[src/rtl/wb_stage.sv]
`default_nettype none
// ============================================================================
//  Module      : wb_stage
//  Description : Pipeline write-back stage with memory-wait FSM, sticky
//                timeout detection and stall/retirement counters.
//  Revision    : 1.0 - initial release
// ============================================================================
module wb_stage #(
    parameter int REGISTER_LEN    = 32,
    parameter int REG_ADDRESS_LEN = 4,
    parameter int CNT_LEN         = 16,
    parameter int TIMEOUT         = 64
) (
    input  logic                       clk,
    input  logic                       rst,
    input  logic                       wb_en_in,
    input  logic                       mem_r_en_in,
    input  logic                       mem_w_en_in,
    input  logic [REGISTER_LEN-1:0]    alu_res_in,
    input  logic [REGISTER_LEN-1:0]    mem_out_in,
    input  logic [REG_ADDRESS_LEN-1:0] dest_in,
    input  logic                       mem_ready,
    output logic                       freeze,
    output logic                       wb_en,
    output logic [REG_ADDRESS_LEN-1:0] wb_dest,
    output logic [REGISTER_LEN-1:0]    wb_value,
    output logic                       mem_timeout,
    output logic [CNT_LEN-1:0]         stall_cnt,
    output logic [CNT_LEN-1:0]         retired_cnt
);

    localparam int WAIT_W = (TIMEOUT > 2) ? $clog2(TIMEOUT) : 1;
    localparam logic [WAIT_W-1:0] C_WAIT_LAST = WAIT_W'(TIMEOUT - 1);

    localparam logic [0:0] S_IDLE = 1'b0;
    localparam logic [0:0] S_WAIT = 1'b1;

    logic [0:0]                 state_q, state_d;
    logic [WAIT_W-1:0]          wait_cnt_q, wait_cnt_d;
    logic                       wb_en_q, wb_en_d;
    logic [REG_ADDRESS_LEN-1:0] wb_dest_q, wb_dest_d;
    logic [REGISTER_LEN-1:0]    wb_value_q, wb_value_d;
    logic                       timeout_q, timeout_d;
    logic [CNT_LEN-1:0]         stall_cnt_q, stall_cnt_d;
    logic [CNT_LEN-1:0]         retired_cnt_q, retired_cnt_d;

    logic w_accept;
    logic w_in_wait;
    logic w_mem_op;

    assign w_mem_op = mem_r_en_in | mem_w_en_in;

    // ------------------------------------------------------------------
    // FSM: state register
    // ------------------------------------------------------------------
    always_ff @(posedge clk) begin
        if (rst) begin
            state_q <= S_IDLE;
        end else begin
            state_q <= state_d;
        end
    end

    // ------------------------------------------------------------------
    // FSM: next-state logic
    // ------------------------------------------------------------------
    always_comb begin
        state_d = state_q;
        case (state_q)
            S_IDLE: begin
                if (!mem_ready && w_mem_op) begin
                    state_d = S_WAIT;
                end
            end
            S_WAIT: begin
                if (mem_ready) begin
                    state_d = S_IDLE;
                end
            end
            default: state_d = S_IDLE;
        endcase
    end

    // ------------------------------------------------------------------
    // FSM: outputs (an accept is any ready cycle, in either state)
    // ------------------------------------------------------------------
    always_comb begin
        w_accept  = mem_ready;
        w_in_wait = 1'b0;
        case (state_q)
            S_IDLE:  w_in_wait = 1'b0;
            S_WAIT:  w_in_wait = 1'b1;
            default: w_in_wait = 1'b0;
        endcase
    end

    // ------------------------------------------------------------------
    // Datapath and counter next-state
    // ------------------------------------------------------------------
    always_comb begin
        wb_en_d       = 1'b0;
        wb_dest_d     = wb_dest_q;
        wb_value_d    = wb_value_q;
        wait_cnt_d    = '0;
        timeout_d     = timeout_q;
        stall_cnt_d   = stall_cnt_q;
        retired_cnt_d = retired_cnt_q;

        if (w_accept) begin
            wb_en_d    = wb_en_in;
            wb_dest_d  = dest_in;
            // A simultaneous read+write is treated as a load.
            wb_value_d = mem_r_en_in ? mem_out_in : alu_res_in;
            if (wb_en_in || mem_w_en_in) begin
                retired_cnt_d = retired_cnt_q + CNT_LEN'(1);
            end
        end else begin
            if (stall_cnt_q != {CNT_LEN{1'b1}}) begin
                stall_cnt_d = stall_cnt_q + CNT_LEN'(1);
            end
        end

        // Counter holds at its last value so it cannot wrap during a long wait.
        if (w_in_wait && !mem_ready) begin
            if (wait_cnt_q == C_WAIT_LAST) begin
                wait_cnt_d = wait_cnt_q;
                timeout_d  = 1'b1;
            end else begin
                wait_cnt_d = wait_cnt_q + WAIT_W'(1);
            end
        end
    end

    always_ff @(posedge clk) begin
        if (rst) begin
            wait_cnt_q    <= '0;
            wb_en_q       <= 1'b0;
            wb_dest_q     <= '0;
            wb_value_q    <= '0;
            timeout_q     <= 1'b0;
            stall_cnt_q   <= '0;
            retired_cnt_q <= '0;
        end else begin
            wait_cnt_q    <= wait_cnt_d;
            wb_en_q       <= wb_en_d;
            wb_dest_q     <= wb_dest_d;
            wb_value_q    <= wb_value_d;
            timeout_q     <= timeout_d;
            stall_cnt_q   <= stall_cnt_d;
            retired_cnt_q <= retired_cnt_d;
        end
    end

    assign freeze      = ~mem_ready;
    assign wb_en       = wb_en_q;
    assign wb_dest     = wb_dest_q;
    assign wb_value    = wb_value_q;
    assign mem_timeout = timeout_q;
    assign stall_cnt   = stall_cnt_q;
    assign retired_cnt = retired_cnt_q;

endmodule
`default_nettype wire

[config.mk]
export PLATFORM = asap7
export DESIGN_NAME = wb_stage
export DESIGN_NICKNAME = d
export VERILOG_FILES = /design/src/rtl/wb_stage.sv
export SDC_FILE = /design/constraint.sdc
export NUM_CORES = 1
export LEC_CHECK = 0
export ABC_AREA = 1
export BUFFER_PORTS_ARGS = -buffer_cell BUFx2_ASAP7_75t_R
export CAP_MARGIN = 20
export CELL_PAD_IN_SITES_DETAIL_PLACEMENT = 1
export CELL_PAD_IN_SITES_GLOBAL_PLACEMENT = 1
export CORE_AREA = 1 1 13.8 14
export CORNER = BC
export DETAILED_ROUTE_END_ITERATION = 6
export DIE_AREA = 0 0 14.8 15
export PLACE_DENSITY = 0.73
export REMOVE_ABC_BUFFERS = 1
export SYNTH_ARGS = -nofsm -noshare
export SYNTH_HDL_FRONTEND = slang
export SYNTH_SLANG_ARGS = --single-unit
[constraint.sdc]
# times in ps, capacitances in fF
create_clock -name clk -period 230 [get_ports clk]
set_clock_uncertainty 15 [all_clocks]
set_input_delay 34.5 -clock clk [delete_from_list [all_inputs] [get_ports clk]]
set_output_delay 34.5 -clock clk [all_outputs]
set_load 1 [all_outputs]
# Word level (Yosys, flattened, before mapping)
# Index checks and enable logic that the tools add are counted.
[word_totals] regBits=77 output_inout_bits=71
[op_classes] n_addsub=3 n_eq_ne=2 muxes=5 bitwise_logic=4 n_reduce_logical=9
[ops] op="adder 16 x 1 -> 16 bit (second input constant)" count=2
[ops] op="two-way mux 32 bit" count=1
[ops] op="!= test 16 bit (second input constant)" count=1
[ops] op="adder 6 x 1 -> 6 bit (second input constant)" count=1
[ops] op="== test 6 bit (second input constant)" count=1
[ops] op="AND reduction 2 bit" count=3
[ops] op="case mux 1 bit (2 select lines)" count=2
[ops] op="OR reduction 2 bit" count=2
[ops] op="inverter 1 bit" count=3
[ops] op="logical AND 1 bit" count=2
[ops] op="two-way mux 1 bit" count=2
[ops] op="logical NOT 1 bit" count=1
[ops] op="logical OR 1 bit" count=1
[ops] op="OR 1 bit" count=1

# Depth between registers and ports, before layout
# Gate-level depths: netlist (run 1).
[logic_depth] word_depth=5 mapped_depth=8 ltp_nobuf=8

# Least setup slack after synthesis (run 1)
# No wires, ideal clock.
[synth_path] kind="flip-flop to flip-flop" startpoint="reg stall_cnt_q[8], in the netlist stall_cnt[8]" endpoint="reg stall_cnt_q[4], in the netlist stall_cnt[4]" setup_time_ps=14.6 arrival_time_ps=160.5 required_ps=200.4 path_slack_ps=39.9 stages_incl_launch_ff=9 path_buffers=0 synth_period_minus_slack_ps=190.1 cell_sequence="DFFHQNx1 -> NOR2x2 -> NAND2x2 -> NOR2x2 -> AOI21x1 -> INVx2 -> NOR2x1 -> INVx1 -> AOI21x1"
[synth_via] elab_chain_len=2
[synth_rtl] item="start: declaration" line="44" text="logic [CNT_LEN-1:0] stall_cnt_q, stall_cnt_d;"
[synth_rtl] item="start signal: assignment" line="149" text="stall_cnt_q <= stall_cnt_d;"
[synth_rtl] item="!= test 16 bit" line="118" text="if (stall_cnt_q != {CNT_LEN{1'b1}}) begin"
[synth_rtl] item="AND reduction 2 bit (no source line)"
# Every way passes these cells.
# A chain may end at the register's enable or synchronous reset.

# Final worst setup path (run 1)
# Same ends and word-level chain as after synthesis.

==> results.py, run 1 <==
metrics = {
    "clock_network": {
        "cts_tree": "built",
        "clkTransAtPathRegs_ps": 21,
        "h-tree-depth": 3,
        "cts_buffers": 9,
        "cts_root_buffer": "BUFx4",
        "clock_path_buffers": 2,
        "clock_latency_ps": 48,
        "clkSinkCount": 77,
        "cts-resized-gates": 0,
    },
    "finish": {
        "area.growth.synth_to_final_pct": 36.8,
        "nNetsFinal": 777,
        "layout.cells.non_filler": 802,
        "multiInputGateArea_sq_um": 29.8,
        "drive_gt1_frac": 0.497,
        "ff_latch_area_sq_um": 22.5,
        "fill_cells": 1163,
        "diodes": 0,
        "finalInstanceArea_sq_um": 78.6,
    },
    "timing": {
        "setup-violations-final": 0,
        "max_freq_mhz": 4980,
        "fin_ws_ps": 29.1,
        "tightest_slew_ps": 78.3,
        "fin_tns_setup_ps": 0,
        "slew_viol_final": 0,
        "finalHoldViolCount": 0,
        "slew_headroom": 0.755,
        "period_needed_ps": 201,
        "period_share": 0.874,
        "rsz0062_at_grt": "false",
    },
    "pwr": {
        "p_total_uw": 1240,
        "vdd_ir_drop_max_uv": 4390,
        "leakage_uw": 0.0491,
        "powerDensity_nw_per_um2": 15800,
    },
    "floorplan": {
        "core.rowCount": 47,
        "start_util": 0.355,
        "coreArea_sq_um": 162,
        "ios": 145,
        "die_w_um": 14.8,
        "die-area_sq_um": 222,
        "die_h_um": 15,
    },
    "synthesis": {
        "yosysSeqAreaShare": 0.391,
        "avgSynthCellArea_sq_um": 0.120,
        "yosys_warnings": 1,
        "synthCells": 480,
        "ys_ff_latch": 77,
        "synth_cell_types": 24,
        "syn-cell-area_sq_um": 57.4,
    },
    "routing": {
        "wl_per_cell_um": 1.89,
        "drc": 0,
        "dr.pass1.iters": 3,
        "postRouteAntennaNets": 0,
        "vias": 4782,
        "drtIter0Drc": 57,
        "routed_wl_um": 1520,
        "vias_per_cell": 5.96,
    },
    "placement": {
        "io_buffers": 144,
        "place_congestion": 0.559,
        "placed_cell_area_sq_um": 70.0,
        "dpl_worst_slack_ps": 29.6,
        "dp_cells": 708,
        "hpwl_um": 1090,
    },
    "setup_path": {
        "cp-end-kind": "flop",
        "crit_fanout": 5,
        "crit_type": "reg -> reg",
        "cp.arrival_ps": 226,
        "critPathRequiredTime_ps": 255,
        "startpoint_type": "flop",
    },
    "run_status": {
        "status": "finished clean",
    },
    "hold_path": {
        "hold_path.class": "in -> reg",
    },
    "global_routing": {
        "gr-total-overflow": 0,
        "grt_max_degree": 37,
        "grt_first_pass_wirelength_um": 2430,
        "grt_usage": 0.0865,
        "grt_pass1_vias": 5014,
    },
    "run": {
        "maxCapViolations": 0,
    },
}
==> per-stage QoR <==
step | hold WS, ps | utilization
final | 3.32 | 0.486
after global routing | 0.409 | 0.486
after CTS | 0.0372 | 0.484
after detailed placement | 21.3 | 0.433
after global placement | 20.6 | 0.433
after floorplan | 14.2 | -
==> critical path, stage by stage, from the launching register on <==
cell,delay [ps]
DFFHQNx1,51
NOR2x2,20
NAND2x2,17
NOR2x2,17
AOI21x1,26
INVx2,12
NOR2x1,12
INVx1,9
AOI21x1,9
==> cells by family (layout without fill, tap and decap cells) <==
group                     Yosys count  in the layout  synth area share
and+or+nand+nor                   207            207             0.332
xor gates and xnor gates            2              2           0.00559
buffers and inverters             104            332            0.0899
DFF                                77             77             0.391
AOI/OAI and AO/OA                  90             90             0.181
==> cell usage after synthesis <==
master	count	area share
AND2x2	15	0.023
AND3x1	11	0.017
AO21x1	5	0.0076
AO22x1	4	0.0091
AO32x1	32	0.065
AOI211x1	2	0.0061
AOI21x1	21	0.043
BUFx2	16	0.020
BUFx4f	1	0.0020
DFFHQNx1	77	0.39
INVx1	82	0.062
INVx2	5	0.0051
NAND2x1	40	0.061
NAND2x2	5	0.013
NAND3x1	3	0.0084
NOR2x1	60	0.091
NOR2x2	6	0.015
NOR3x1	1	0.0028
OA211x2	2	0.0041
OA21x2	8	0.014
OAI21x1	16	0.033
OR2x2	64	0.098
OR4x1	2	0.0036
XOR2x2	2	0.0056
==> routing by layer <==
layer,up-vias,global-route usage,wire length (um)
M5,0,0.0319,69
M6,0,0,0
M3,279,0.166,699
M4,74,0.0595,209
M7,-,0,0
M1,1966,-,-
M2,2463,0.168,538
==> placed cells by master, fill, tap and decap left out <==
| cell | instances |
|---|---|
| NOR2x2 | 6 |
| BUFx24 | 3 |
| BUFx4f | 1 |
| OAI21x1 | 16 |
| DFFHQNx1 | 77 |
| AO21x1 | 5 |
| AO22x1 | 4 |
| OA21x2 | 8 |
| BUFx4 | 9 |
| BUFx3 | 7 |
| BUFx2 | 222 |
| AOI21x1 | 21 |
| OA211x2 | 2 |
| INVx2 | 5 |
| AND2x2 | 15 |
| OR4x1 | 2 |
| AO32x1 | 32 |
| OR2x2 | 64 |
| XOR2x2 | 2 |
| INVx3 | 1 |
| INVx1 | 82 |
| NAND2x2 | 5 |
| BUFx12 | 2 |
| NAND2x1 | 40 |
| NOR3x1 | 1 |
| NOR2x1 | 60 |
| AOI211x1 | 2 |
| AND3x1 | 11 |
| NAND3x1 | 3 |
==> registers in the layout, summed over array words and instances, names as in the netlist <==
signal / cells
retired_cnt: 16
stall_cnt: 16
mem_timeout: 1
state_q: 1
wb_value: 32
wait_cnt_q: 6
wb_dest: 4
wb_en: 1
==> timing repair <==
item | 4_1_cts | 5_1_grt
setup buffers | 0 | 0
hold buffers | 73 | 5
endpoints found under the hold margin | 40 | 4
==> report_power, final <==
part	switching [uW]	internal, uW	total [uW]	leakage [uW]
sequential	7.34	525	532	0.0126
combinational	77.8	104	182	0.0339
clock	193	337	530	0.00265
==> final timing paths <==
check | from | depth (start not counted) | to | slack (ps)
worst min-delay path | mem_ready | 3 | wb_en | 3
worst max-delay path | stall_cnt[8] | 8 | stall_cnt[4] | 29
worst max register to register | stall_cnt[8] | 8 | stall_cnt[4] | 29
worst min register to register | wait_cnt_q[5] | 1 | wait_cnt_q[4] | 22
==> layout make-up <==
class | instances | share of cell area
tap | 94 | 0.0349
inverter | 87 | 0.0494
clock buffer | 15 | 0.0358
multi-input combinational | 299 | 0.379
clock inverter | 1 | 0.000928
timing repair buffer | 229 | 0.214
sequential | 77 | 0.286
(Power assumes the default switching activity.)
==> run 2: changes to the inputs <==
- ABC_AREA: 1 -> default
- CORE_AREA: 1 1 13.8 14 -> 1 1 13.6 13.8
- DIE_AREA: 0 0 14.8 15 -> 0 0 14.6 14.8
- PLACE_DENSITY: 0.73 -> default
- PLACE_DENSITY_LB_ADDON: default -> 0.08
==> run 2 against run 1 <==
Compared with the run above: maximum frequency down 8.8%; worst setup slack worse by 19 ps; sequential share of layout area up 0.66 points; hold slack worse by 0.23 ps; non-clock buffer count up 18; final area down 2.3%; final cell count down 3.7%; combinational power up 5%; via count down 3.5%; synthesized cell count down 8.1%; routed wire length down 11%; synthesized area down 3.2%; largest cell class unchanged.
==> results.py, run 2 <==
metrics = {
    "global_routing": {
        "grt_pass1_vias": 4698,
        "grt_max_degree": 39,
        "grt_usage": 0.0789,
        "grt_first_pass_wirelength_um": 2170,
        "gr-total-overflow": 0,
    },
    "pwr": {
        "vdd_ir_drop_max_uv": 5240,
        "leakage_uw": 0.0450,
        "powerDensity_nw_per_um2": 14200,
    },
    "finish": {
        "diodes": 0,
        "final_common_cell": "BUFx2",
        "area.growth.synth_to_final_pct": 38.2,
        "layout.cells.non_filler": 772,
        "largest_register_ffs": 32,
        "nNetsFinal": 747,
        "fill_cells": 1157,
        "most-common-layout-cells": "BUFx2 (221), INVx1 (105), DFFHQNx1 (77)",
        "drive_gt1_frac": 0.500,
    },
    "timing": {
        "slew_headroom": 0.692,
        "tightest_slew_ps": 98.6,
        "slew_viol_final": 0,
        "fin_tns_setup_ps": 0,
        "finalHoldViolCount": 0,
        "rsz0062_at_grt": "false",
        "max_freq_mhz": 4540,
        "period_needed_ps": 220,
        "whs_ps": 3.08,
        "period_share": 0.957,
        "fin_ws_ps": 9.80,
        "setup-violations-final": 0,
    },
    "synthesis": {
        "synthCells": 441,
        "synth_ff_type": "DFFHQNx1",
        "synth_top_cell_by_area": "DFFHQNx1",
        "synthArstFlopShare": 0,
        "syn-cell-area_sq_um": 55.6,
        "yosysMostFrequentCell": "INVx1",
        "synth_cell_types": 28,
        "synthTopCellsByCount": "INVx1 (105), DFFHQNx1 (77), NAND2x1 (48), OA211x2 (39), AOI211x1 (34)",
        "synth_area_leaders": "DFFHQNx1 (40%), AOI211x1 (11%), INVx1 (8.3%), OA211x2 (8.2%), NAND2x1 (7.6%)",
        "avgSynthCellArea_sq_um": 0.126,
        "ys_ff_latch": 77,
        "synth_top_area_share": 0.404,
        "yosysSeqAreaShare": 0.404,
        "yosys_warnings": 1,
    },
    "setup_path": {
        "r2r-end": "retired_cnt[15]",
        "crit_fanout": 8,
        "startpoint_type": "flop",
        "r2r_cells": 5,
        "cp-end-kind": "flop",
        "crit_type": "reg -> reg",
        "r2r_slack_ps": 10,
        "critPathRequiredTime_ps": 261,
        "timing.rr.start": "retired_cnt[4]",
        "cp.arrival_ps": 252,
    },
    "clock_network": {
        "clock_latency_ps": 47,
        "cts_buffers": 9,
        "clkTransAtPathRegs_ps": 19,
        "cts_setup_buffers": 0,
        "cts_tree": "built",
        "h-tree-depth": 3,
        "ctsHoldBuffers": 76,
        "cts-resized-gates": 0,
        "clkSinkCount": 77,
        "clock_path_buffers": 2,
        "cts_root_buffer": "BUFx4",
    },
    "routing": {
        "postRouteAntennaNets": 0,
        "wl_per_cell_um": 1.76,
        "drc": 0,
        "wl_m2_um": 541,
        "drtIter0Drc": 101,
        "vias": 4613,
        "dr.pass1.iters": 4,
        "routed_wl_um": 1360,
        "dr_wl_m3_um": 585,
        "vias_per_cell": 5.98,
        "m4_wirelength_um": 161,
    },
    "placement": {
        "dp_cells": 680,
        "io_buffers": 144,
        "place_congestion": 0.545,
        "hpwl_um": 1000,
        "dpl_worst_slack_ps": 7.19,
    },
    "floorplan": {
        "die_h_um": 14.8,
        "coreArea_sq_um": 159,
        "start_util": 0.350,
        "die-area_sq_um": 216,
        "core.rowCount": 47,
        "ios": 145,
        "die_w_um": 14.6,
    },
    "hold_path": {
        "hold_path.class": "in -> reg",
        "whs_path_depth": 3,
        "whs_endpoint": "wb_dest[2]",
        "hp-start": "dest_in[2]",
    },
    "run": {
        "maxCapViolations": 0,
    },
    "run_status": {
        "status": "finished clean",
    },
}
==> run 2: cell types whose count changed after synthesis, sizes merged, moves of 18 or more <==
cell    delta
AO32      -31
AOI211    +32
INV       +18
NOR2      -60
OA211     +37
OR2       -54
==> run 2: per-layer routing <==
layer | GRT usage | part of all wire
M2 | 0.164 | 0.40
M6 | 0 | 0
M4 | 0.0484 | 0.12
M5 | 0.0329 | 0.049
M7 | 0 | 0
M3 | 0.143 | 0.43
==> run 2: worst max-delay path by stage <==
stage	start	endpoint	slack, ps	depth (start not counted)
detailed placement	retired_cnt[4]	retired_cnt[15]	7	5
CTS	retired_cnt[4]	retired_cnt[15]	9	5
global route	retired_cnt[4]	retired_cnt[15]	6	5
global placement	retired_cnt[5]	retired_cnt[15]	10	5
finish	retired_cnt[4]	retired_cnt[15]	10	5
floorplan	stall_cnt[2]	stall_cnt[15]	8	5
==> run 2: kinds of logic (layout without fill, tap and decap cells) <==
kind of cell	after synthesis	in the layout	synth area share
and+or+nand+nor	125	125	0.207
AOI/OAI and AO/OA	96	96	0.234
xor gates and xnor gates	12	12	0.0357
buffers and inverters	131	368	0.119
DFF	77	77	0.404
==> run 2: power breakdown <==
group / internal [uW] / leakage (uW) / switching (uW) / total [uW]
logic: 106 / 0.0310 / 84.7 / 191
registers: 524 / 0.0125 / 14.8 / 539
clock network: 183 / 0.00146 / 180 / 362
total: 813 / 0.0450 / 279 / 1090
==> run 2: worst max-delay path: stages (launching register included) <==
cell	delay, ps
DFFHQNx1	41
OR4x1	32
OR5x1	52
OR5x1	44
XNOR2x1	19
AND2x4	14
==> run 2: final cells by class <==
cell class	instances	area (sq um)	area share
Clock inverter	2	0.146	0.00190
Tap cell	94	2.74	0.0357
Clock buffer	14	1.69	0.0220
Sequential cell	77	22.5	0.292
Timing Repair Buffer	247	18.6	0.243
Inverter	105	4.59	0.0598
Multi-Input combinational cell	233	26.5	0.345
==> run 2: stage by stage <==
step | power, uW | area (sq um) | util
2_1_floorplan | 628 | 53.6 | -
3_3_place_gp | 717 | 69.4 | 0.437
3_5_place_dp | 717 | 69.4 | 0.437
4_1_cts | 1100 | 76.8 | 0.483
5_1_grt | 1130 | 76.8 | 0.483
6_report | 1090 | 76.8 | 0.483
==> run 3: changes to the inputs <==
- GPL_TIMING_DRIVEN: default -> 0
- REMOVE_ABC_BUFFERS: 1 -> default
- TNS_END_PERCENT: default -> 20
==> run 3 against run 2 <==
Compared with the run above: die area unchanged; sequential power about the same; critical endpoint unchanged; final area decreased by 0.68%; highest routed layer unchanged; critical path type unchanged; routed wire length increased by 5.8%; clock power decreased by 15%; first-iteration DRC count increased by 11%; worst setup slack got worse by 5.3 ps; flip-flop and latch count unchanged; critical path depth increased by 1; count of clock-buffer cells in the layout decreased by 1; via count increased by 0.35%; final cell count increased by 0.39%.
==> results.py, run 3 (synthesis results as in run 2) <==
metrics = {
    "placement": {
        "place_congestion": 0.559,
        "hpwl_um": 1070,
        "io_buffers": 143,
        "placed_cell_area_sq_um": 68.7,
        "dpl_worst_slack_ps": -7.13,
    },
    "setup_path": {
        "critPathMaxStageDelay_ps": 44,
        "startpoint_type": "flop",
        "critPathBufInv": 1,
        "crit_family": "simple AND/OR/NAND/NOR gates",
        "r2r-end": "retired_cnt[15]",
        "r2r_cells": 6,
        "path_cells": "OR4x1 > OR5x1 > BUFx3 > OR5x1 > XNOR2x1 > AND2x4",
        "crit_fanout": 7,
        "cp_slowest_cell": "DFFHQNx1",
        "cp.arrival_ps": 257,
        "timing.rr.start": "retired_cnt[5]",
        "crit_path_frequent_cell": "OR5x1",
        "critical_path.startpoint": "retired_cnt[5]",
        "cp-end-kind": "flop",
        "crit_type": "reg -> reg",
        "r2r_slack_ps": 5,
        "critPathRequiredTime_ps": 261,
    },
    "floorplan": {
        "start_util": 0.350,
        "coreArea_sq_um": 159,
        "die_h_um": 14.8,
        "core.rowCount": 47,
        "die_w_um": 14.6,
        "die-area_sq_um": 216,
        "ios": 145,
    },
    "clock_network": {
        "cts_tree": "built",
        "cts_buffers": 9,
        "clkSinkCount": 77,
        "h-tree-depth": 3,
        "clkTransAtPathRegs_ps": 19,
        "cts_root_buffer": "BUFx4",
        "clock_latency_ps": 48,
        "clock_path_buffers": 2,
    },
    "finish": {
        "largest_register_ffs": 32,
        "nNetsFinal": 750,
        "most-common-layout-cells": "BUFx2 (243), INVx1 (105), DFFHQNx1 (76)",
        "final_common_cell": "BUFx2",
        "drive_gt1_frac": 0.504,
        "finalInstanceArea_sq_um": 76.3,
        "area.growth.synth_to_final_pct": 37.2,
        "diodes": 0,
    },
    "routing": {
        "vias": 4629,
        "drc": 0,
        "routed_wl_um": 1430,
        "drtIter0Drc": 112,
        "dr.pass1.iters": 3,
        "vias_per_cell": 5.97,
        "postRouteAntennaNets": 0,
        "wl_per_cell_um": 1.85,
    },
    "pwr": {
        "powerDensity_nw_per_um2": 13600,
        "leakage_uw": 0.0439,
        "vdd_ir_drop_max_uv": 2950,
    },
    "hold_path": {
        "hp-start": "dest_in[1]",
        "hold_path.class": "in -> reg",
        "whs_endpoint": "wb_dest[1]",
        "whs_path_depth": 3,
    },
    "timing": {
        "fin_ws_ps": 4.53,
        "max_freq_mhz": 4440,
        "finalHoldViolCount": 0,
        "slew_headroom": 0.860,
        "tightest_slew_ps": 44.8,
        "rsz0062_at_grt": "true",
        "slew_viol_final": 0,
        "period_share": 0.980,
        "setup-violations-final": 0,
        "period_needed_ps": 225,
    },
    "global_routing": {
        "grt_pass1_vias": 4738,
        "gr-total-overflow": 0,
        "grt_max_degree": 13,
        "grt_first_pass_wirelength_um": 2260,
        "grt_usage": 0.0825,
    },
    "run": {
        "maxCapViolations": 0,
    },
    "synthesis": {
        "syn_nets": 515,
    },
    "run_status": {
        "status": "finished clean",
    },
}
==> run 3: final cells by class <==
cell class,instances,area [sq um]
Clock inverter,3,0.248
Fill cell,1142,82.7
Inverter,105,4.59
Multi-Input combinational cell,233,26.5
Tap cell,94,2.74
Timing Repair Buffer,224,16.4
Clock buffer,13,1.25
Sequential cell,77,22.5
Buffer,26,2.00
==> run 3: power breakdown <==
part	internal (uW)	switching, uW	total, uW
Sequential	524	15.2	539
Combinational	103	85.7	189
Clock	128	180	308
==> run 3: repair_timing <==
item                       CTS  global route
setup buffers                3             4
setup endpoints to repair    1             2
cloned                       0             0
resized for setup            0             1
pin swaps                    2             3
hold buffers                72             2
hold endpoints to repair    39             2
==> run 3: metal layers <==
metal,up-vias,global-route usage,routed length [um]
M3,225,0.157,634
M7,-,0,0
M1,1902,-,-
M6,0,0,0
M2,2421,0.184,601
M4,81,0.0244,115
M5,0,0.0378,82
==> run 3: tightest hold or removal path: cells and delay by family <==
| family | cells | cell delay (ps) |
|---|---|---|
| buffers and inverters | 2 | 23 |
| AOI/OAI and AO/OA | 1 | 21 |
==> run 3: stage by stage <==
step	instances	hold slack, ps	power (uW)	utilization	setup TNS, ps
floorplan	441	19.5	648	-	0
global placement	678	22.6	716	0.432	-5.78
detailed placement	678	22.7	716	0.432	-7.13
CTS	769	0.509	1040	0.476	0
global route	775	1.43	1070	0.480	-0.732
finish	775	4.05	1040	0.480	0
==> run 3: how the worst max path moves through the flow <==
stage / cells past startpoint / slack (ps) / endpoint
final: 6 / 5 / retired_cnt[15]
after global routing: 6 / -0.7 / retired_cnt[15]
after CTS: 6 / 0.9 / retired_cnt[15]
after detailed placement: 6 / -7 / retired_cnt[15]
after global placement: 6 / -6 / retired_cnt[15]
after floorplan: 6 / 10 / retired_cnt[15]
